File: src/rtl/mac16_mul32_seq_pkg.sv
// Shared constants, state encoding and operand helpers for the mac16_mul32_seq sequencer.
// Defining MAC16_SEQ_PIPE_EN widens the step counter for a DSP with a registered product.
package mac16_seq_pkg;

  localparam logic [1:0] OP_MUL    = 2'd0;
  localparam logic [1:0] OP_MULH   = 2'd1;
  localparam logic [1:0] OP_MULHSU = 2'd2;
  localparam logic [1:0] OP_MULHU  = 2'd3;

  typedef enum logic [1:0] {IDLE, MUL, FIX, DONE} state_t;

`ifdef MAC16_SEQ_PIPE_EN
  localparam int CNT_W = 3;
`else
  localparam int CNT_W = 2;
`endif

  // Bit position at which each of the four 16x16 partial products lands.
  localparam logic [5:0] SHIFT_TABLE [4] = '{6'd0, 6'd16, 6'd16, 6'd32};

  function automatic logic [15:0] pair_a(input logic [31:0] a, input logic [1:0] k);
    return k[0] ? a[31:16] : a[15:0];
  endfunction

  function automatic logic [15:0] pair_b(input logic [31:0] b, input logic [1:0] k);
    return k[1] ? b[31:16] : b[15:0];
  endfunction

  function automatic logic [63:0] shifted_product(input logic [31:0] p, input logic [1:0] k);
    return {32'd0, p} << SHIFT_TABLE[k];
  endfunction

endpackage

File: src/rtl/mac16_mul32_seq_if.sv
// Request/response handshake plus DSP operand/product bus of the mac16_mul32_seq sequencer.
// The master modport is the sequencer view; the slave modport is the surrounding environment.
interface mac16_mul32_seq_if;
  logic        req_valid;
  logic        req_ready;
  logic [1:0]  req_op;
  logic [31:0] req_a;
  logic [31:0] req_b;
  logic        resp_valid;
  logic        resp_ready;
  logic [31:0] resp_data;
  logic        mac_ce;
  logic [15:0] mac_a;
  logic [15:0] mac_b;
  logic [31:0] mac_o;

  modport master (
    input  req_valid, req_op, req_a, req_b, resp_ready, mac_o,
    output req_ready, resp_valid, resp_data, mac_ce, mac_a, mac_b
  );

  modport slave (
    output req_valid, req_op, req_a, req_b, resp_ready, mac_o,
    input  req_ready, resp_valid, resp_data, mac_ce, mac_a, mac_b
  );
endinterface

File: src/rtl/mac16_mul32_seq.sv
// 32x32 multiplier built from four passes through an external unsigned 16x16 DSP multiply.
// MAC16_SEQ_PIPE_EN selects a DSP whose product arrives one cycle after its operands.
module mac16_mul32_seq
  import mac16_seq_pkg::*;
(
  input logic              clock,
  input logic              IRSTTOP,
  mac16_mul32_seq_if.master bus
);

  state_t           state;
  logic [CNT_W-1:0] cnt;
  logic [31:0]      a_q;
  logic [31:0]      b_q;
  logic [1:0]       op_q;
  logic [63:0]      acc;
  logic [31:0]      hi_fixed;
  logic             acc_en;
  logic [1:0]       acc_pair;
  logic             last_step;
  logic             drive_next;
  logic [1:0]       next_pair;

  // The unsigned partial products treat negative operands as 2^32 + x; remove that excess.
  always_comb begin
    hi_fixed = acc[63:32];
    if ((op_q == OP_MULH || op_q == OP_MULHSU) && a_q[31])
      hi_fixed = hi_fixed - b_q;
    if (op_q == OP_MULH && b_q[31])
      hi_fixed = hi_fixed - a_q;
  end

`ifdef MAC16_SEQ_PIPE_EN
  assign acc_en     = (cnt != '0);
  assign acc_pair   = 2'(cnt - 3'd1);
  assign last_step  = (cnt == 3'd4);
  assign drive_next = (cnt < 3'd3);
`else
  assign acc_en     = 1'b1;
  assign acc_pair   = cnt;
  assign last_step  = (cnt == 2'd3);
  assign drive_next = !last_step;
`endif
  assign next_pair = 2'(cnt + 1'b1);

  // Operands are registered one step ahead so the DSP sees pair k during step k.
  always_ff @(posedge clock or posedge IRSTTOP) begin
    if (IRSTTOP) begin
      state          <= IDLE;
      cnt            <= '0;
      a_q            <= '0;
      b_q            <= '0;
      op_q           <= OP_MUL;
      acc            <= '0;
      bus.req_ready  <= 1'b1;
      bus.resp_valid <= 1'b0;
      bus.resp_data  <= '0;
      bus.mac_ce     <= 1'b0;
      bus.mac_a      <= '0;
      bus.mac_b      <= '0;
    end else begin
      case (state)
        IDLE: begin
          if (bus.req_valid) begin
            a_q           <= bus.req_a;
            b_q           <= bus.req_b;
            op_q          <= bus.req_op;
            acc           <= '0;
            cnt           <= '0;
            bus.req_ready <= 1'b0;
            bus.mac_ce    <= 1'b1;
            bus.mac_a     <= pair_a(bus.req_a, 2'd0);
            bus.mac_b     <= pair_b(bus.req_b, 2'd0);
            state         <= MUL;
          end
        end
        MUL: begin
          if (acc_en)
            acc <= acc + shifted_product(bus.mac_o, acc_pair);
          cnt <= cnt + 1'b1;
          if (drive_next) begin
            bus.mac_a <= pair_a(a_q, next_pair);
            bus.mac_b <= pair_b(b_q, next_pair);
          end else begin
            bus.mac_a <= '0;
            bus.mac_b <= '0;
          end
          if (last_step) begin
            bus.mac_ce <= 1'b0;
            state      <= FIX;
          end
        end
        FIX: begin
          acc[63:32]     <= hi_fixed;
          bus.resp_valid <= 1'b1;
          bus.resp_data  <= (op_q == OP_MUL) ? acc[31:0] : hi_fixed;
          state          <= DONE;
        end
        DONE: begin
          if (bus.resp_ready) begin
            bus.resp_valid <= 1'b0;
            bus.resp_data  <= '0;
            bus.req_ready  <= 1'b1;
            state          <= IDLE;
          end
        end
        default: state <= IDLE;
      endcase
    end
  end

endmodule

File: src/flat_wrapper.sv
// flat-port wrapper written by rule: the top's interface ports become plain ports
module mac16_mul32_seq_flat import mac16_seq_pkg::*;
  (clock, IRSTTOP, bus_req_valid, bus_req_op, bus_req_a, bus_req_b, bus_resp_ready, bus_mac_o, bus_req_ready, bus_resp_valid, bus_resp_data, bus_mac_ce, bus_mac_a, bus_mac_b);
  mac16_mul32_seq_if bus_i ();
  input logic clock;
  input logic IRSTTOP;
  input wire logic [$bits(bus_i.req_valid)-1:0] bus_req_valid;
  input wire logic [$bits(bus_i.req_op)-1:0] bus_req_op;
  input wire logic [$bits(bus_i.req_a)-1:0] bus_req_a;
  input wire logic [$bits(bus_i.req_b)-1:0] bus_req_b;
  input wire logic [$bits(bus_i.resp_ready)-1:0] bus_resp_ready;
  input wire logic [$bits(bus_i.mac_o)-1:0] bus_mac_o;
  output wire logic [$bits(bus_i.req_ready)-1:0] bus_req_ready;
  output wire logic [$bits(bus_i.resp_valid)-1:0] bus_resp_valid;
  output wire logic [$bits(bus_i.resp_data)-1:0] bus_resp_data;
  output wire logic [$bits(bus_i.mac_ce)-1:0] bus_mac_ce;
  output wire logic [$bits(bus_i.mac_a)-1:0] bus_mac_a;
  output wire logic [$bits(bus_i.mac_b)-1:0] bus_mac_b;
  assign bus_i.req_valid = bus_req_valid;
  assign bus_i.req_op = bus_req_op;
  assign bus_i.req_a = bus_req_a;
  assign bus_i.req_b = bus_req_b;
  assign bus_i.resp_ready = bus_resp_ready;
  assign bus_i.mac_o = bus_mac_o;
  assign bus_req_ready = bus_i.req_ready;
  assign bus_resp_valid = bus_i.resp_valid;
  assign bus_resp_data = bus_i.resp_data;
  assign bus_mac_ce = bus_i.mac_ce;
  assign bus_mac_a = bus_i.mac_a;
  assign bus_mac_b = bus_i.mac_b;
  mac16_mul32_seq u_core (.clock(clock), .IRSTTOP(IRSTTOP), .bus(bus_i));
endmodule
File: config.mk
export PLATFORM = ihp-sg13g2
export DESIGN_NAME = mac16_mul32_seq_flat
export DESIGN_NICKNAME = d
export VERILOG_FILES = /design/src/rtl/mac16_mul32_seq_pkg.sv /design/src/rtl/mac16_mul32_seq_if.sv /design/src/rtl/mac16_mul32_seq.sv /design/src/flat_wrapper.sv
export SDC_FILE = /design/constraint.sdc
export NUM_CORES = 1
export LEC_CHECK = 0
export BUFFER_PORTS_ARGS = -buffer_cell sg13g2_buf_2
export CAP_MARGIN = 20
export CORE_MARGIN = 20
export CORE_UTILIZATION = 30
export CTS_CLUSTER_SIZE = 8
export DETAILED_ROUTE_END_ITERATION = 6
export GPL_ROUTABILITY_DRIVEN = 0
export PLACE_DENSITY_LB_ADDON = 0.15
export SYNTH_ARGS = -nofsm -noshare
export SYNTH_HDL_FRONTEND = slang
export SYNTH_SLANG_ARGS = --single-unit
File: constraint.sdc
create_clock -name clock -period 11.7 [get_ports clock]
set_clock_uncertainty 0.1 [all_clocks]
set_input_delay 2.925 -clock clock [delete_from_list [all_inputs] [get_ports clock]]
set_output_delay 2.925 -clock clock [all_outputs]
set_load 0.01 [all_outputs]
==> results of run 1 <==
## cell usage in the layout, fill, tap and decap left out, types with 80 or more instances in the layout
| master | count |
|---|---|
| nand2_1 | 300 |
| dfrbpq_1 | 201 |
| xnor2_1 | 127 |
| nor3_1 | 90 |
| a221oi_1 | 80 |
| mux2_1 | 81 |
| o21ai_1 | 319 |
| a21oi_1 | 208 |
| nor2_1 | 224 |
| inv_1 | 159 |
| buf_1 | 242 |
| a22oi_1 | 135 |
| nand3_1 | 82 |
| buf_2 | 168 |
## critical path: stages
cell,delay (ns)
buf_2,0.07
buf_1,0.16
a22oi_1,0.15
nand2_1,0.10
o21ai_1,0.10
a221oi_1,0.17
nand4_1,0.12
and4_1,0.20
o21ai_1,0.22
o21ai_1,0.18
a22oi_1,0.16
o21ai_1,0.16
nand3_1,0.27
o21ai_1,0.20
nand3b_1,0.17
a221oi_1,0.25
a21o_1,0.23
a221oi_1,0.17
or4_1,0.31
a22oi_1,0.19
nand3_1,0.28
a21oi_1,0.14
a21oi_1,0.09
o21ai_1,0.18
or4_1,0.13
and4_1,0.15
o21ai_1,0.04
## cell families after synthesis
logic type | count (synthesis) | share of synthesized area, %
DFF | 201 | 27.8
AOI/OAI and AO/OA | 805 | 23.2
muxes | 82 | 4.21
and+or+nand+nor | 1085 | 26.8
buffers and inverters | 544 | 11.2
xor gates and xnor gates | 165 | 6.76
## stage by stage
step	util, %	worst slack [ns]	cells	hold WS (ns)	area (sq um)
finish	31.8	4.21	2942	0.183	37100
global route	31.8	3.90	2942	0.197	37100
CTS	31.8	4.38	2942	0.186	37100
detailed placement	30.5	4.06	2907	0.177	35600
global placement	30.5	4.29	2907	0.177	35600
floorplan	-	5.01	2882	0.170	35400
## layout make-up
class	count	area share (%)
clock buffer	34	4.15
clock inverter	1	0.0147
inverter	159	2.34
multi-input combinational	2137	58.2
sequential	201	26.5
timing repair buffer	410	8.83
## sequential cells by signal (all words and copies together) (netlist names)
name / flops
u_core.a_q: 32
u_core.acc: 64
u_core.acc_pair: 2
u_core.b_q: 32
u_core.bus.mac_a: 16
u_core.bus.mac_b: 16
u_core.bus.mac_ce: 1
u_core.bus.req_ready: 1
u_core.bus.resp_data: 32
u_core.bus.resp_valid: 1
u_core.op_q: 2
u_core.state: 2
## per-layer routing
| metal | up-vias | track usage (%) | wire, microns |
|---|---|---|---|
| Metal5 | - | 0 | 78 |
| Metal4 | 17 | 0.386 | 5520 |
| Metal3 | 737 | 17.0 | 54800 |
| Metal2 | 9806 | 21.8 | 52700 |
| Metal1 | 10137 | - | - |
## final timing paths
kind	from	to	slack, ns
setup reg to reg	u_core.acc[32]$_DFFE_PP0P_	u_core.acc[63]$_DFFE_PP0P_	5.38
setup / recovery	bus_mac_o[3]	u_core.acc[63]$_DFFE_PP0P_	4.21
min in group asynchronous	IRSTTOP	u_core.bus.mac_b[6]$_DFFE_PP0P_	2.88
max in group asynchronous	IRSTTOP	u_core.bus.resp_valid$_DFFE_PP0P_	7.26
hold / removal	u_core.bus.mac_a[6]$_DFFE_PP0P_	u_core.bus.mac_a[6]$_DFFE_PP0P_	0.18
hold reg to reg	u_core.bus.mac_a[6]$_DFFE_PP0P_	u_core.bus.mac_a[6]$_DFFE_PP0P_	0.18
==> results.cfg, run 1 <==
[clocking]
clk_latency_ns = 0.28
cts_root_buffer = buf_16
cts-resized-gates = 0
htree_num_levels = 2
ctsHoldBuffers = 0
clk_pin_slew_ns = 0.03
clock_path_buffers = 3
cts_made_buffers = 31
clock_sinks = 201
cts_setup_buffers = 0
cts_tree = done

[sta]
setup-violations-final = 0
slew_headroom_pct = 69.0
finalSetupTns_ns = 0
rsz0062_at_grt = no
worst_pin_slew_ns = 0.778
drv_fanout = 0
min_period_ns = 7.49
hold_violations = 0
post-route-period-util_pct = 64.0
slew_viol_final = 0
fmax_ghz = 0.133

[global_route]
overflow = 0
antenna_found_initial = 0
grt_pass1_vias = 20227
grt_max_degree = 9
grt_pass1_wl_microns = 162000
grt.total_usage_pct = 9.68

[worst_setup_path]
start_kind = primary input
path_class = in2reg
endpoint_kind = flop
crit_fanout = 8
critical_path_required_ns = 11.75
rr_worst_depth = 25
arrival_ns = 7.54

[yosys]
synth_cell_types = 40
ys_seq_area_share_pct = 27.8
synthTopCellsByArea = dfrbpq_1 28%, o21ai_1 8.2%, buf_1 6.2%, nand2_1 6.1%, a21oi_1 5.3%
yosys_register_bits = 201
yosysTopAreaCellShare_pct = 27.8
syn_avg_cell_area_sq_um = 12.3
synthCells = 2882
synth_area_sq_mm = 0.0354
synth_warnings = 1
syn_nets = 2984
yosysMostFrequentCell = o21ai_1
synthFlopType = dfrbpq_1
netlist_top_cells_count = 319 x o21ai_1, 304 x buf_1, 300 x nand2_1
synth_top_cell_by_area = dfrbpq_1

[die]
fp-row-count = 90
die_y_microns = 384
start_util_pct = 30.3
ioPinCount = 169
fp.coreArea_sq_mm = 0.117
die_w_microns = 384
n_tap_cell = 0
dieArea_sq_mm = 0.147

[detailed_routing]
post-route-drc-count = 0
vias = 20697
detail_route.wl_per_cell_microns = 38.4
first_pass_iters = 5
wl_microns = 113000
ant_nets = 0
vias_per_cell = 7.04
drt_first_iter_violations = 1398

[flow_run]
drv_cap = 0

[run_status]
outcome = complete, no violations

[placed_design]
hpwlAfterDp_microns = 95000
port_buffers = 168

[final_layout]
final.fill_count = 7986
drive_gt1_share_pct = 7.41
fin_nets = 3042
seq_area_sq_mm = 0.00985
multi_input_area_sq_mm = 0.0216
area_growth_pct = 4.87
n_antenna_cell = 0

[worst_hold_path]
hold_class = reg2reg
holdPathStages = 2
Power of run 1 is not shown: default switching activity piles up to over one toggle a cycle in this logic, so the estimate is an artifact.
==> inputs of run 2 (changes only) <==
==> constraint.sdc (replaced) <==
create_clock -name clock -period 7.6 [get_ports clock]
set_clock_uncertainty 0.1 [all_clocks]
set_input_delay 1.9 -clock clock [delete_from_list [all_inputs] [get_ports clock]]
set_output_delay 1.9 -clock clock [all_outputs]
set_load 0.01 [all_outputs]
==> run 2 against run 1 <==
First-iteration DRC count rose by 3.4%. Final cell count rose by 0.10%. Non-clock buffer count rose by 3. Critical endpoint unchanged. Routed wire length barely moved. Final area barely moved. Hold slack got worse by 0.0030 ns. Utilization barely moved. Highest routed layer unchanged. Register-to-register slack got worse by 4.0 ns. Critical path type unchanged. Count of clock-buffer cells in the layout did not move. Critical path depth did not move. Sequential cell count did not move.
==> results.cfg, run 2 (synthesis results as in run 1) <==
[sta]
rsz0062_at_grt = no
fmax_ghz = 0.156
finalSetupTns_ns = 0
worst_pin_slew_ns = 0.680
post-route-period-util_pct = 84.3
slew_headroom_pct = 72.9
drv_fanout = 0
min_period_ns = 6.41
hold-worst-slack_ns = 0.180
slew_viol_final = 0
hold_violations = 0
setup-violations-final = 0

[global_route]
antenna_found_initial = 0
grt_max_degree = 9
grt_pass1_wl_microns = 162000
grt.total_usage_pct = 9.71
grt_pass1_vias = 20467
overflow = 0

[final_layout]
regMostFlops = u_core.acc
fin_nets = 3045
drive_gt1_share_pct = 7.40
final_cell_mix = 319 x o21ai_1, 300 x nand2_1, 245 x buf_1, 224 x nor2_1, 208 x a21oi_1
n_antenna_cell = 0
area_growth_pct = 4.93
final_area_sq_mm = 0.0372
final_common_cell = o21ai_1
largest_reg_flops = 64

[detailed_routing]
wl_metal4_microns = 5420
route.metal3.wl_microns = 54300
drt_first_iter_violations = 1445
maxUsedRoutingLayer = Metal5
ant_nets = 0
post-route-drc-count = 0
detail_route.wl_per_cell_microns = 38.4
metal2_length_microns = 53200
vias_per_cell = 7.07
first_pass_iters = 5
vias = 20822
wl_microns = 113000

[worst_setup_path]
slowest_stage = or4_1
crit_top_cell = o21ai_1
cp_top_family = compound AO/OA/AOI/OAI gates
crit_fanout = 8
critPathMaxStageDelay_ns = 0.30
arrival_ns = 6.46
path_buf_inv = 2
endpoint_kind = flop
critical_path_required_ns = 7.65
path_class = in2reg
start_kind = primary input

[flow_run]
drv_cap = 0

[clocking]
htree_num_levels = 2
cts_root_buffer = buf_16
cts_tree = done
cts_setup_buffers = 0
clock_path_buffers = 3
ctsHoldBuffers = 0
clock_sinks = 201
cts-resized-gates = 0
clk_pin_slew_ns = 0.03
cts_made_buffers = 31
clk_latency_ns = 0.27

[die]
die_w_microns = 384
die_y_microns = 384
dieArea_sq_mm = 0.147
fp.coreArea_sq_mm = 0.117
start_util_pct = 30.3
ioPinCount = 169
n_tap_cell = 0
fp-row-count = 90

[placed_design]
port_buffers = 168
dpl-instance-area_sq_mm = 0.0356
hpwlAfterDp_microns = 95100

[worst_hold_path]
hold_class = reg2reg

[run_status]
outcome = complete, no violations
## run 2: cell types whose count changed in the layout (fill, tap and decap cells not counted)
cell and delta:
buf_1 +3
## run 2: through the flow
step | setup WS [ns] | util (%) | instances
finish | 1.19 | 31.8 | 2945
global route | 0.758 | 31.8 | 2945
CTS | 1.32 | 31.8 | 2945
detailed placement | 0.987 | 30.5 | 2910
global placement | 1.18 | 30.5 | 2910
floorplan | 1.93 | - | 2882
## run 2: per-layer routing
metal   vias up  GRT usage [%]
Metal1    10150              -
Metal2     9991           22.0
Metal3      667           16.9
Metal4       14          0.512
Metal5        -              0
## run 2: path summary, 6_finish.rpt
| path | start | to | slack, ns | cells after the start |
|---|---|---|---|---|
| min | u_core.bus.resp_data[27]$_DFFE_PP0P_ | u_core.bus.resp_data[27]$_DFFE_PP0P_ | 0.18 | 2 |
| max | bus_mac_o[3] | u_core.acc[63]$_DFFE_PP0P_ | 1.19 | 27 |
| min reg2reg | u_core.bus.resp_data[27]$_DFFE_PP0P_ | u_core.bus.resp_data[27]$_DFFE_PP0P_ | 0.18 | 2 |
| max reg2reg | u_core.acc[32]$_DFFE_PP0P_ | u_core.acc[63]$_DFFE_PP0P_ | 1.38 | 25 |
| max in group asynchronous | IRSTTOP | u_core.acc[12]$_DFFE_PP0P_ | 4.20 | 7 |
| min in group asynchronous | IRSTTOP | u_core.bus.mac_b[4]$_DFFE_PP0P_ | 2.04 | 3 |
## run 2: layout make-up
class                      count  area, sq um
sequential                   201         9850
clock inverter                 1         5.44
clock buffer                  34         1540
timing repair buffer         413         3300
multi-input combinational   2137        21600
inverter                     159          867
fill                        8030        79600
## run 2: worst register-to-register path: cells and delay by family (launching register included)
family / cells / stage delay (ns)
XOR/XNOR: 1 / 0.26
AND/OR/NAND/NOR: 10 / 1.41
AO/OA/AOI/OAI: 13 / 3.70
multiplexers: 1 / 0.26
flip-flops: 1 / 0.35
Power of run 2 is left out for the same reason.
==> inputs of run 3 (changes only) <==
==> constraint.sdc (replaced) <==
create_clock -name clock -period 5.8 [get_ports clock]
set_clock_uncertainty 0.1 [all_clocks]
set_input_delay 1.45 -clock clock [delete_from_list [all_inputs] [get_ports clock]]
set_output_delay 1.45 -clock clock [all_outputs]
set_load 0.01 [all_outputs]
==> run 3 against run 2 <==
Global-route usage barely moved. Non-clock buffer count is 53 higher. Setup slack got worse by 0.93 ns. Routed wire length hardly changed. Hold slack gained 0.00067 ns. First-iteration DRC count down 9.4%. Via count rose by 0.26%. Die area unchanged. Final cell count increased by 1.8%. Critical path depth unchanged. Register-to-register slack lost 0.93 ns.
==> results.cfg, run 3 (synthesis results as in run 1) <==
[clocking]
clk_latency_ns = 0.28
clk_pin_slew_ns = 0.03
cts_made_buffers = 31
cts_tree = done
clock_sinks = 201
cts_root_buffer = buf_16
htree_num_levels = 2
clock_path_buffers = 3
ctsHoldBuffers = 0

[sta]
slew_headroom_pct = 67.6
hold_violations = 0
worst_pin_slew_ns = 0.812
fmax_ghz = 0.181
drv_fanout = 0
post-route-period-util_pct = 95.4
slew_viol_final = 0
min_period_ns = 5.54
hold-worst-slack_ns = 0.180
setup-violations-final = 0

[global_route]
grt_pass1_vias = 20516
antenna_found_initial = 1
overflow = 0
grt.total_usage_pct = 9.69
grt_pass1_wl_microns = 162000
grt_max_degree = 9

[worst_setup_path]
cp_num_cells = 27
start_kind = primary input
path_buf_inv = 2
crit_top_cell = o21ai_1
arrival_ns = 5.60
rr_worst_depth = 27
crit_fanout = 6
critical_path_required_ns = 5.87
cp_top_family = compound AO/OA/AOI/OAI gates
slowest_stage = or4_1
endpoint_kind = flop
critPathMaxStageDelay_ns = 0.30
path_class = in2reg

[final_layout]
regMostFlops = u_core.acc
largest_reg_flops = 64
fin_nets = 3098
final_common_cell = o21ai_1
drive_gt1_share_pct = 7.51
n_antenna_cell = 0
fin_util_pct = 32.2
area_growth_pct = 6.05
final_cell_mix = 319 x o21ai_1, 300 x nand2_1, 292 x buf_1, 224 x nor2_1, 208 x a21oi_1

[die]
start_util_pct = 30.3
dieArea_sq_mm = 0.147
n_tap_cell = 0
fp.coreArea_sq_mm = 0.117
fp-row-count = 90
ioPinCount = 169
die_w_microns = 384
die_y_microns = 384

[worst_hold_path]
holdPathStages = 2
hold_class = reg2reg

[detailed_routing]
post-route-drc-count = 0
ant_nets = 0
vias_per_cell = 6.96
first_pass_iters = 4
detail_route.wl_per_cell_microns = 37.7
wl_microns = 113000
vias = 20876
drt_first_iter_violations = 1309

[flow_run]
drv_cap = 0

[run_status]
outcome = complete, no violations

[placed_design]
port_buffers = 168
hpwlAfterDp_microns = 95500
[run 3: worst register-to-register path: stages, from the launching register on]
cell	delay (ns)
dfrbpq_1	0.26
buf_1	0.20
nand2b_1	0.09
a21oi_1	0.15
nor4_1	0.10
nor3_1	0.17
a22oi_1	0.19
nand2b_1	0.16
a22oi_1	0.16
a21o_1	0.22
nand4_1	0.27
nand4_1	0.11
nand4_1	0.32
nor3_1	0.26
a21o_1	0.17
a21oi_1	0.07
nor3_1	0.14
xnor2_1	0.32
nor3_1	0.12
nor4_1	0.17
o21ai_1	0.14
a221oi_1	0.29
o21ai_1	0.19
o21ai_1	0.20
buf_1	0.16
mux2_2	0.22
a21o_1	0.17
o21ai_1	0.11
[run 3: area by class of cell]
type                       instances  area (sq um)
clock buffer                      34          1540
fill                            8053         79200
multi-input combinational       2137         21600
timing repair buffer             466          3700
sequential                       201          9850
clock inverter                     1          5.44
inverter                         159           867
[run 3: worst paths after layout]
check                                                        to                        startpoint  slack, ns
max                                  u_core.acc[63]$_DFFE_PP0P_                      bus_mac_o[0]       0.26
min                            u_core.bus.mac_b[11]$_DFFE_PP0P_  u_core.bus.mac_b[11]$_DFFE_PP0P_       0.18
max reg2reg                u_core.bus.resp_data[30]$_DFFE_PP0P_         u_core.b_q[6]$_DFFE_PP0P_       0.45
min reg2reg                    u_core.bus.mac_b[11]$_DFFE_PP0P_  u_core.bus.mac_b[11]$_DFFE_PP0P_       0.18
max in group asynchronous             u_core.acc[6]$_DFFE_PP0P_                           IRSTTOP       3.01
min in group asynchronous       u_core.bus.mac_b[4]$_DFFE_PP0P_                           IRSTTOP       1.43
[run 3: layer usage]
metal	vias up	wire length (microns)	track usage (%)
Metal5	-	10	0
Metal4	2	5260	0.304
Metal3	704	55500	17.2
Metal1	10256	-	-
Metal2	9914	52400	21.7
[run 3: metrics by stage]
stage	area, sq um	setup TNS (ns)	cells	setup slack (ns)
after floorplan	35400	0	2882	0.581
after global placement	35900	0	2946	0.119
after detailed placement	35900	-0.0663	2946	-0.0474
after CTS	37400	0	2981	0.231
after global routing	37600	-0.00340	2998	-0.00340
final	37600	0	2998	0.265
[run 3: timing repair]
item,in CTS,in global routing
gates resized for setup,0,1
endpoints found under the setup margin,0,9
setup buffers,0,17
Power of run 3 is left out for the same reason.
